[src/rtl/anthem_char_receiver.sv]
// Character receiver: buffers ASCII bytes in a small FIFO and shows each one
// on a 7-segment display for HOLD enabled cycles, back-to-back when queued.
module anthem_char_receiver #(
    parameter int DEPTH = 8,
    parameter int HOLD  = 4
) (
    input  logic                     clk,
    input  logic                     rst_n,
    input  logic                     ena,
    input  logic [7:0]               rx_data,
    input  logic                     rx_valid,
    output logic                     rx_ready,
    output logic [7:0]               seg_out,
    output logic                     busy,
    output logic                     overflow,
    output logic [$clog2(DEPTH):0]   count
);

    localparam int AW = $clog2(DEPTH);
    localparam int CW = AW + 1;
    localparam int HW = (HOLD > 1) ? $clog2(HOLD) : 1;

    typedef enum logic {IDLE, SHOW} state_t;

    state_t          r_state, w_state_nxt;
    logic [7:0]      r_seg, w_seg_nxt;
    logic [HW-1:0]   r_hold, w_hold_nxt;
    logic [CW-1:0]   r_count;
    logic [AW-1:0]   r_wptr, r_rptr;
    logic [7:0]      r_mem [DEPTH];
    logic            r_busy, r_ovf;
    logic            w_push, w_pop, w_nonempty;
    logic [7:0]      w_head;

    function automatic logic [7:0] decode(input logic [7:0] ch);
        case (ch)
            8'h30: decode = 8'h3F;  8'h31: decode = 8'h06;
            8'h32: decode = 8'h5B;  8'h33: decode = 8'h4F;
            8'h34: decode = 8'h66;  8'h35: decode = 8'h6D;
            8'h36: decode = 8'h7D;  8'h37: decode = 8'h07;
            8'h38: decode = 8'h7F;  8'h39: decode = 8'h6F;
            8'h41, 8'h61: decode = 8'h77;
            8'h42, 8'h62: decode = 8'h7C;
            8'h43, 8'h63: decode = 8'h39;
            8'h44, 8'h64: decode = 8'h5E;
            8'h45, 8'h65: decode = 8'h79;
            8'h46, 8'h66: decode = 8'h71;
            8'h20: decode = 8'h00;
            8'h2D: decode = 8'h40;
            default: decode = 8'hC9;   // three bars + dp: unsupported glyph
        endcase
    endfunction

    // Ready comes from the registered count only, so a pop never frees a slot
    // for a push in the same cycle.
    assign rx_ready   = (r_count != CW'(DEPTH));
    assign w_push     = rx_valid && rx_ready;
    assign w_nonempty = (r_count != '0);
    assign w_head     = r_mem[r_rptr];

    always_comb begin
        w_state_nxt = r_state;
        w_seg_nxt   = r_seg;
        w_hold_nxt  = r_hold;
        w_pop       = 1'b0;
        case (r_state)
            IDLE: begin
                w_seg_nxt = 8'h00;
                if (ena && w_nonempty) begin
                    w_pop       = 1'b1;
                    w_seg_nxt   = decode(w_head);
                    w_hold_nxt  = HW'(HOLD - 1);
                    w_state_nxt = SHOW;
                end
            end
            SHOW: begin
                if (ena) begin
                    if (r_hold != '0) begin
                        w_hold_nxt = r_hold - HW'(1);
                    end else if (w_nonempty) begin
                        w_pop      = 1'b1;
                        w_seg_nxt  = decode(w_head);
                        w_hold_nxt = HW'(HOLD - 1);
                    end else begin
                        w_seg_nxt   = 8'h00;
                        w_state_nxt = IDLE;
                    end
                end
            end
            default: w_state_nxt = IDLE;
        endcase
    end

    always_ff @(posedge clk) begin
        if (!rst_n) begin
            r_state <= IDLE;
            r_seg   <= 8'h00;
            r_hold  <= '0;
            r_count <= '0;
            r_wptr  <= '0;
            r_rptr  <= '0;
            r_busy  <= 1'b0;
            r_ovf   <= 1'b0;
        end else begin
            r_state <= w_state_nxt;
            r_seg   <= w_seg_nxt;
            r_hold  <= w_hold_nxt;
            r_busy  <= (w_state_nxt == SHOW);
            r_count <= r_count + CW'(w_push) - CW'(w_pop);
            if (w_push) r_wptr <= r_wptr + AW'(1);
            if (w_pop)  r_rptr <= r_rptr + AW'(1);
            if (rx_valid && !rx_ready) r_ovf <= 1'b1;
        end
    end

    // Storage needs no reset; the pointers define what is valid.
    always_ff @(posedge clk) begin
        if (rst_n && w_push) r_mem[r_wptr] <= rx_data;
    end

    assign seg_out  = r_seg;
    assign busy     = r_busy;
    assign overflow = r_ovf;
    assign count    = r_count;

endmodule

[config.mk]
export PLATFORM = asap7
export DESIGN_NAME = anthem_char_receiver
export DESIGN_NICKNAME = d
export VERILOG_FILES = /design/src/rtl/anthem_char_receiver.sv
export SDC_FILE = /design/constraint.sdc
export NUM_CORES = 1
export LEC_CHECK = 0
export ABC_AREA = 1
export BUFFER_PORTS_ARGS = -buffer_cell BUFx3_ASAP7_75t_R
export CORE_ASPECT_RATIO = 0.9
export CORE_MARGIN = 1
export CORE_UTILIZATION = 50
export CORNER = WC
export CTS_CLUSTER_SIZE = 28
export DETAILED_ROUTE_END_ITERATION = 10
export GPL_TIMING_DRIVEN = 0
export PLACE_DENSITY_LB_ADDON = 0.08
export SLEW_MARGIN = 20
export SYNTH_ARGS = -nofsm -noshare
export SYNTH_HDL_FRONTEND = slang
export SYNTH_SLANG_ARGS = --single-unit
[constraint.sdc]
# times in ps, capacitances in fF
create_clock -name clk -period 508 [get_ports clk]
set_input_delay 25.4 -clock clk [delete_from_list [all_inputs] [get_ports clk]]
set_output_delay 25.4 -clock clk [all_outputs]
set_load 1 [all_outputs]
==> results of run 1 <==
## synth_stat cells, types with 9 or more instances
cell type	n	area, um2
AND3x1	17	1.49
AO21x1	70	6.12
AOI21x1	69	8.05
BUFx2	9	0.656
BUFx3	12	1.05
DFFHQNx1	89	26.0
INVx1	44	1.92
NAND2x1	85	7.44
NOR2x1	100	8.75
OA21x2	11	1.12
OAI21x1	29	3.38
## through the flow
stage,setup slack (ps),util
floorplan,-56.0,-
global placement,-109,0.549
detailed placement,-110,0.549
CTS,-79.8,0.603
global route,-101,0.607
finish,-78.4,0.607
## timing repair
item	4_1_cts	5_1_grt
resized for setup	26	6
hold buffers	20	0
gates cloned	3	0
setup buffers	25	7
pin swaps	37	8
hold endpoints to repair	77	0
endpoints found under the setup margin	67	19
## cells by family after synthesis
family          count (synthesis)  synth area share
xor+xnor                        3           0.00645
compound gates                187             0.266
buf+inv                        79            0.0805
flops                          89             0.348
fa+ha+maj                       1           0.00274
simple gates                  237             0.296
## registers in the layout, indices dropped and copies added, names as in the netlist, named ones only
signal	count
r_rptr	3
overflow	1
busy	1
count	4
r_wptr	3
r_mem	64
r_hold	2
seg_out	8
## routing by layer
layer	share of wire	vias to the layer above	global-route usage
M1	-	2118	-
M2	0.46	2716	0.220
M3	0.45	196	0.161
M4	0.074	28	0.0270
M5	0.014	0	0.0148
M6	0	0	0
M7	0	-	0
## layout by cell type (no fill, tap or decap), types with 9 or more instances in the layout
| master | count |
|---|---|
| NOR2x1 | 93 |
| DFFHQNx1 | 88 |
| NAND2x1 | 75 |
| AO21x1 | 70 |
| AOI21x1 | 69 |
| BUFx2 | 46 |
| BUFx3 | 45 |
| INVx1 | 43 |
| OAI21x1 | 29 |
| NAND2x2 | 18 |
| AND3x1 | 16 |
| OA21x2 | 11 |
| BUFx4 | 9 |
## final cells by class
cell class | count | area, um2
fill | 758 | 57.1
clock inverter | 6 | 1.56
sequential | 89 | 26.0
timing repair buffer | 81 | 6.85
clock buffer | 10 | 1.36
inverter | 48 | 2.42
multi-input combinational | 428 | 43.8
buffer | 27 | 3.67
tap | 84 | 2.45
## worst max path at each step
stage / start / to / slack (ps) / cells after the start
2_1_floorplan: flop / seg_out[1]$_SDFFE_PN0P_ / -56 / 13
3_3_place_gp: flop / seg_out[4]$_SDFFE_PN0P_ / -109 / 13
3_5_place_dp: flop / seg_out[5]$_SDFFE_PN0P_ / -110 / 13
4_1_cts: flop / seg_out[4]$_SDFFE_PN0P_ / -80 / 14
5_1_grt: flop / seg_out[4]$_SDFFE_PN0P_ / -101 / 13
6_report: flop / seg_out[4]$_SDFFE_PN0P_ / -78 / 13
## worst max-delay path, delay by kind of cell, from the launching register on
family | cells | cell delay (ps)
buf+inv | 2 | 71
compound gates | 6 | 202
simple gates | 5 | 171
flops | 1 | 115
## power breakdown
group | internal [mW] | switching, mW | total, mW
Combinational | 0.217 | 0.282 | 0.500
Clock | 0.0491 | 0.0679 | 0.117
Sequential | 0.252 | 0.0382 | 0.290
Total | 0.518 | 0.389 | 0.908
==> impl_metrics.yaml, run 1 <==
global_routing:
  grt_overflow: 0
  grt_pass1_vias: 4689
  grt_pass1_wl_um: 2260
  grt_max_degree: 19
  grtUsageTotal: 0.0868
setup_path:
  r2r_cells: 13
  cp_cell_sequence: "BUFx6f -> BUFx12f -> AOI21x1 -> OAI21x1 -> AOI22x1 -> NAND2x2 -> NOR2x1 -> OAI21x1 -> NAND2x2 -> NOR3x1 -> AOI21x1 -> NAND2x1 -> AOI21x1"
  worstSetupEndpointType: "flop"
  cp_max_fo: 6
  worstSetupPathType: "flop to flop"
  rr_endpoint: "seg_out[4]$_SDFFE_PN0P_"
  cp.required_ps: 583
  slowest_delay_ps: 115
  cpMaxStageDelayCell: "DFFHQNx2"
  cp-start-kind: "flop"
  reg2reg_slack_ps: -78
  crit_arrival_ps: 661
  crit_top_cell: "AOI21x1"
timing:
  tightest_slew_ps: 103
  relSlewSlack: 0.678
  slew_violations: 0
  fin_hold_ws_ps: 15.7
  fin_skew_ps: 7.39
  tns_ps: -580
  fmax_ghz: 1.71
  period_minus_slack_ps: 586
  post-route-period-util: 1.15
  worst_slack_ps: -78.4
  setup_violations: 8
  rsz0062_at_grt: "true"
  finalHoldViolCount: 0
synthesis:
  synth_area_per_cell_um2: 0.125
  async_flop_share: 0
  synthesis.nets: 609
  synthFlopType: "DFFHQNx1"
  syn_area_um2: 74.6
  ys_ff_latch: 89
  ys_seq_area_frac: 0.348
  synth_warnings: 1
  syn_inst: 596
  synth.distinct_cells: 31
placed_design:
  hpwl_um: 1030
  gp_congestion: 0.571
  dp_cells: 706
  placed_cell_area_um2: 79.7
  io_buffer_count: 26
floorplanning:
  initial_core_util: 0.514
  core_area_um2: 145
  io_pins: 27
  core.rowCount: 42
  die_h_um: 13.6
  die_w_um: 14.9
  die_area_um2: 202
power_and_ir_drop:
  irDropWorstVdd_v: 0.00373
  p_total_mw: 0.908
  power_density_nw_per_um2: 10300
  leakagePower_nw: 1090
clock_network:
  clock_path_buffers: 2
  cts_tree: "done"
  cts_num_sinks: 89
  h-tree-depth: 3
  cts_made_buffers: 9
  clkTransAtPathRegs_ps: 47
  clockRootBuffer: "BUFx4"
  clk_latency_ps: 99
run_status:
  outcome: "complete, but fails checks"
  violations: "setup timing"
cells_and_area:
  syn2layout_area_growth_pct: 18.0
  nNetsFinal: 697
  drive_gt1_frac: 0.261
  stdcell_area_um2: 88.0
  antenna_cells: 0
  layout.cells.non_filler: 773
routing:
  wl_m4_um: 101
  wire_per_inst_um: 1.77
  drt-pass1-iter-count: 3
  postRouteAntennaNets: 0
  vias: 5058
  finalWirelength_um: 1370
  drc: 0
  via_per_inst: 6.54
  initialDrtViolationCount: 59
  drt-m2-wl_um: 634
  wl_m3_um: 609
hold_path:
  hold_end: "r_wptr[0]$_SDFFE_PN0P_"
  min_from: "rx_valid"
  hold_path_class: "primary input to flop"
  hold_depth: 5
job:
  maxCapViolCount: 0
Note: power is estimated with default switching activity, not from simulation.
==> run 2: changes to the inputs <==
--- a/config.mk
+++ b/config.mk
@@ -15,7 +15,6 @@
 export DETAILED_ROUTE_END_ITERATION = 10
 export GPL_TIMING_DRIVEN = 0
 export PLACE_DENSITY_LB_ADDON = 0.08
-export SLEW_MARGIN = 20
 export SYNTH_ARGS = -nofsm -noshare
 export SYNTH_HDL_FRONTEND = slang
 export SYNTH_SLANG_ARGS = --single-unit
==> constraint.sdc (replaced) <==
# times in ps, capacitances in fF
create_clock -name clk -period 755 [get_ports clk]
set_input_delay 37.75 -clock clk [delete_from_list [all_inputs] [get_ports clk]]
set_output_delay 37.75 -clock clk [all_outputs]
set_load 1 [all_outputs]
==> run 2 against run 1 <==
Compared with the run above: cell area down 5.1%; utilization fell by 3.1 points; global-route usage is 0.13 points lower; fmax fell by 7.3%; largest cell class unchanged; clock power shrank 41%; wire length decreased by 0.88%; count of clock-buffer cells in the layout down 1; sequential power decreased by 32%; via count is 1.6% lower; the flow now finishes without violations; combinational power down 43%; clock skew is 1.2 ps higher.
==> impl_metrics.yaml, run 2 (synthesis gave the netlist of run 1 again) <==
cells_and_area:
  syn2layout_area_growth_pct: 12.0
  nNetsFinal: 672
  layout_commonest_cell: "NOR2x1"
  mostFrequentLayoutCells: "NOR2x1, DFFHQNx1, NAND2x1"
  drive_gt1_frac: 0.202
  largest_reg_flops: 64
  top_register: "r_mem"
  antenna_cells: 0
clock_network:
  cts_tree: "done"
  clkTransAtPathRegs_ps: 47
  clockRootBuffer: "BUFx4"
  h-tree-depth: 3
  clock_path_buffers: 2
  clk_latency_ps: 101
  cts_num_sinks: 89
  cts_made_buffers: 9
  cts_resized: 0
timing:
  fin_hold_ws_ps: 7.85
  tns_ps: 0
  fmax_ghz: 1.58
  rsz0062_at_grt: "false"
  period_minus_slack_ps: 632
  setup_violations: 0
  fin_skew_ps: 8.62
  slew_violations: 0
  tightest_slew_ps: 132
  finalHoldViolCount: 0
  post-route-period-util: 0.837
  relSlewSlack: 0.589
setup_path:
  cp.required_ps: 830
  crit_arrival_ps: 707
  worstSetupPathType: "flop to flop"
  cp_top_family: "simple AND/OR/NAND/NOR gates"
  worstSetupEndpointType: "flop"
  critPathBufInv: 2
  cpMaxStageDelayCell: "DFFHQNx1"
  reg2reg_slack_ps: 123
  cp_max_fo: 10
  cp-start-kind: "flop"
  cp_cell_sequence: "INVx4 -> BUFx6f -> NAND2x1 -> AOI21x1 -> NAND2x1 -> NAND2x2 -> NAND2x2 -> NOR2x2 -> OAI21x1 -> NAND2x2 -> NOR3x1 -> AOI21x1 -> NAND2x1 -> AOI21x1"
  slowest_delay_ps: 125
routing:
  drt-pass1-iter-count: 3
  vias: 4976
  postRouteAntennaNets: 0
  wl_m4_um: 111
  top_layer: "M5"
  wire_per_inst_um: 1.81
  via_per_inst: 6.65
  drt-m2-wl_um: 626
  initialDrtViolationCount: 57
  drc: 0
  finalWirelength_um: 1350
  wl_m3_um: 593
floorplanning:
  core.rowCount: 42
  die_w_um: 14.9
  core_area_um2: 145
  initial_core_util: 0.514
  die_h_um: 13.6
  io_pins: 27
  die_area_um2: 202
global_routing:
  grt_overflow: 0
  grt_pass1_wl_um: 2220
  grt_max_degree: 19
  grtUsageTotal: 0.0855
  grt_pass1_vias: 4618
hold_path:
  hold_path_class: "primary input to flop"
  min_from: "rst_n"
power_and_ir_drop:
  irDropWorstVdd_v: 0.00250
  comb_power_share: 0.520
  power_density_nw_per_um2: 6620
  seq_power_share: 0.355
  p_int_mw: 0.310
  sw_frac_of_total: 0.437
  clockPowerShare: 0.125
  switching_power_mw: 0.241
  leakagePower_nw: 1000
placed_design:
  gp_congestion: 0.562
  hpwl_um: 1040
  io_buffer_count: 26
run_status:
  outcome: "finished, final reports clean"
job:
  maxCapViolCount: 0
[run 2: power groups by stage]
stage                     sequential [mW]  clock, mW  combinational (mW)
after CTS                           0.196     0.0704               0.288
final                               0.196     0.0692               0.287
after floorplan                     0.199          0               0.251
after detailed placement            0.201          0               0.285
after global placement              0.201          0               0.284
after global routing                0.199     0.0737               0.303
[run 2: cell type report]
| class | instances | area [um2] |
|---|---|---|
| Buffer | 31 | 3.66 |
| Clock buffer | 9 | 0.919 |
| Clock inverter | 7 | 1.43 |
| Fill cell | 758 | 61.6 |
| Inverter | 48 | 2.35 |
| Multi-Input combinational cell | 428 | 42.6 |
| Sequential cell | 89 | 26.0 |
| Tap cell | 84 | 2.45 |
| Timing Repair Buffer | 52 | 4.17 |
[run 2: repair_timing]
| item | CTS | global route |
|---|---|---|
| hold buffers | 24 | 2 |
| hold endpoints to repair | 65 | 5 |
| setup buffers | 0 | 0 |
[run 2: final timing paths]
check / end / depth (start not counted)
max: seg_out[5]$_SDFFE_PN0P_ / 14
min: count[0]$_SDFF_PN0_ / 3
max reg2reg: seg_out[5]$_SDFFE_PN0P_ / 14
min reg2reg: overflow$_SDFFE_PN0P_ / 2
[run 2: per-stage QoR]
stage / std cells / instance area [um2] / total power, mW / utilization / setup WS (ps)
4_1_cts: 746 / 83.4 / 0.555 / 0.575 / 126
6_report: 748 / 83.6 / 0.553 / 0.576 / 123
5_1_grt: 748 / 83.6 / 0.575 / 0.576 / 101
2_1_floorplan: 596 / 74.6 / 0.450 / - / 188
3_3_place_gp: 706 / 79.3 / 0.484 / 0.547 / 136
3_5_place_dp: 706 / 79.3 / 0.487 / 0.547 / 136
[run 2: per-layer routing]
layer,GRT usage,up-vias
M7,0,-
M6,0,0
M5,0.0184,0
M4,0.0241,28
M3,0.155,208
M2,0.219,2671
M1,-,2069
[run 2: tightest hold or removal path: stages]
cell and delay [ps]:
BUFx3 24, BUFx2 42, AND3x1 30
==> run 3: changes to the inputs <==
==> constraint.sdc (replaced) <==
# times in ps, capacitances in fF
create_clock -name clk -period 520 [get_ports clk]
set_input_delay 26 -clock clk [delete_from_list [all_inputs] [get_ports clk]]
set_output_delay 26 -clock clk [all_outputs]
set_load 1 [all_outputs]
==> run 3 against run 2 <==
Compared with the run above: the run now ends with setup timing unresolved; critical path depth shrank 1; first-iteration DRC count grew 8.8%; total power grew 61%; clock power grew 65%; fmax grew 7.8%; sequential cell count is the same; critical endpoint is now seg_out[4]$_SDFFE_PN0P_; sequential share of layout area shrank 1.7 points; global-route usage grew 0.13 points; clock skew shrank 1.1 ps; register-to-register slack lost 190 ps; count of clock-buffer cells in the layout grew 1; via count grew 2.2%.
==> impl_metrics.yaml, run 3 (synthesis gave the netlist of run 1 again) <==
power_and_ir_drop:
  leakagePower_nw: 1100
  power_density_nw_per_um2: 10100
  irDropWorstVdd_v: 0.00365
timing:
  setup_violations: 8
  finalHoldViolCount: 0
  relSlewSlack: 0.678
  worst_slack_ps: -66.8
  tightest_slew_ps: 103
  post-route-period-util: 1.13
  period_minus_slack_ps: 587
  fmax_ghz: 1.70
  rsz0062_at_grt: "true"
  slew_violations: 0
  fin_skew_ps: 7.55
setup_path:
  slowest_delay_ps: 115
  worstSetupEndpointType: "flop"
  worstSetupPathType: "flop to flop"
  crit_top_cell: "AOI21x1"
  cpMaxStageDelayCell: "DFFHQNx2"
  crit_arrival_ps: 662
  cp_max_fo: 6
  cp-start-kind: "flop"
  cp.required_ps: 595
  cp_cell_sequence: "BUFx6f -> BUFx12f -> AOI21x1 -> OAI21x1 -> AOI22x1 -> NAND2x2 -> NOR2x1 -> OAI21x1 -> NAND2x2 -> NOR3x1 -> AOI21x1 -> NAND2x1 -> AOI21x1"
placed_design:
  io_buffer_count: 26
  hpwl_um: 1030
  dp_cells: 706
  placed_cell_area_um2: 79.7
  gp_congestion: 0.571
run_status:
  outcome: "complete, but fails checks"
  violations: "setup timing"
cells_and_area:
  top_register: "r_mem"
  layout_commonest_cell: "NOR2x1"
  mostFrequentLayoutCells: "NOR2x1, DFFHQNx1, NAND2x1"
  multi_input_area_um2: 43.8
  antenna_cells: 0
  drive_gt1_frac: 0.264
  largest_reg_flops: 64
  stdcell_area_um2: 88.3
  syn2layout_area_growth_pct: 18.4
  layout.cells.non_filler: 776
  nFillCells: 760
  seq_area_um2: 26.0
  nNetsFinal: 700
floorplanning:
  die_w_um: 14.9
  io_pins: 27
  initial_core_util: 0.514
  core.rowCount: 42
  core_area_um2: 145
  die_h_um: 13.6
  die_area_um2: 202
routing:
  drt-pass1-iter-count: 3
  drc: 0
  via_per_inst: 6.55
  finalWirelength_um: 1380
  initialDrtViolationCount: 62
  wire_per_inst_um: 1.78
  vias: 5084
  postRouteAntennaNets: 0
clock_network:
  cts_num_sinks: 89
  clk_latency_ps: 100
  h-tree-depth: 3
  clkTransAtPathRegs_ps: 47
  clock_path_buffers: 2
  cts_tree: "done"
  cts_made_buffers: 9
  clockRootBuffer: "BUFx4"
hold_path:
  min_from: "rx_valid"
  hold_path_class: "primary input to flop"
global_routing:
  grt_max_degree: 19
  grt_pass1_vias: 4689
  grt_pass1_wl_um: 2260
  grtUsageTotal: 0.0868
  grt_overflow: 0
job:
  maxCapViolCount: 0
run 3: cell count changes in the layout (fill, tap and decap cells not counted), moves of 7 or more:
cell / previous run / this run
NAND2x1: 85 / 75
NOR2x2: 1 / 8
NAND2x2: 8 / 18
BUFx2: 35 / 47
BUFx3: 38 / 47
NOR2x1: 100 / 93
run 3: final timing paths:
path,end,slack (ps),cells past startpoint
max,seg_out[4]$_SDFFE_PN0P_,-67,13
min,r_wptr[0]$_SDFFE_PN0P_,16,5
max reg2reg,seg_out[4]$_SDFFE_PN0P_,-67,13
min reg2reg,seg_out[1]$_SDFFE_PN0P_,103,3
run 3: layer usage:
layer	up-vias	wire, um	track usage	share of wire
M7	-	0	0	0
M3	198	626	0.161	0.45
M6	0	0	0	0
M5	0	19	0.0148	0.014
M2	2733	637	0.220	0.46
M1	2124	-	-	-
M4	29	99	0.0270	0.072
run 3: through the flow:
| step | setup WS, ps | power, mW | TNS (ps) | util | hold slack, ps |
|---|---|---|---|---|---|
| 5_1_grt | -89.1 | 0.920 | -674 | 0.608 | 9.36 |
| 4_1_cts | -67.8 | 0.875 | -504 | 0.603 | 12.3 |
| 3_5_place_dp | -97.8 | 0.713 | -801 | 0.549 | 76.1 |
| 2_1_floorplan | -44.0 | 0.660 | -260 | - | 38.7 |
| 6_report | -66.8 | 0.888 | -493 | 0.608 | 15.7 |
| 3_3_place_gp | -96.6 | 0.710 | -745 | 0.549 | 75.4 |
run 3: worst max-delay path: cells and delay by family, from the launching register on:
kind / cells / cell delay (ps)
and+or+nand+nor: 5 / 171
buffers and inverters: 2 / 71
AOI/OAI and AO/OA: 6 / 202
DFF: 1 / 115
run 3: what timing repair did:
item,in CTS,in global routing
endpoints found under the setup margin,36,22
pin swaps,37,8
gates resized for setup,25,7
hold buffers,20,0
setup buffers,25,7
gates cloned,3,0
hold endpoints to repair,77,0
run 3: power by group:
group	leakage, nW	switching (mW)	internal, mW
registers	275	0.0372	0.246
clock network	38.3	0.0661	0.0479
logic	789	0.277	0.212
total	1100	0.380	0.506
run 3: layout make-up:
| cell class | instances | share of cell area |
|---|---|---|
| Multi-Input combinational cell | 428 | 0.496 |
| Inverter | 48 | 0.0274 |
| Clock buffer | 10 | 0.0154 |
| Tap cell | 84 | 0.0277 |
| Clock inverter | 6 | 0.0177 |
| Buffer | 30 | 0.0444 |
| Sequential cell | 89 | 0.294 |
| Timing Repair Buffer | 81 | 0.0776 |
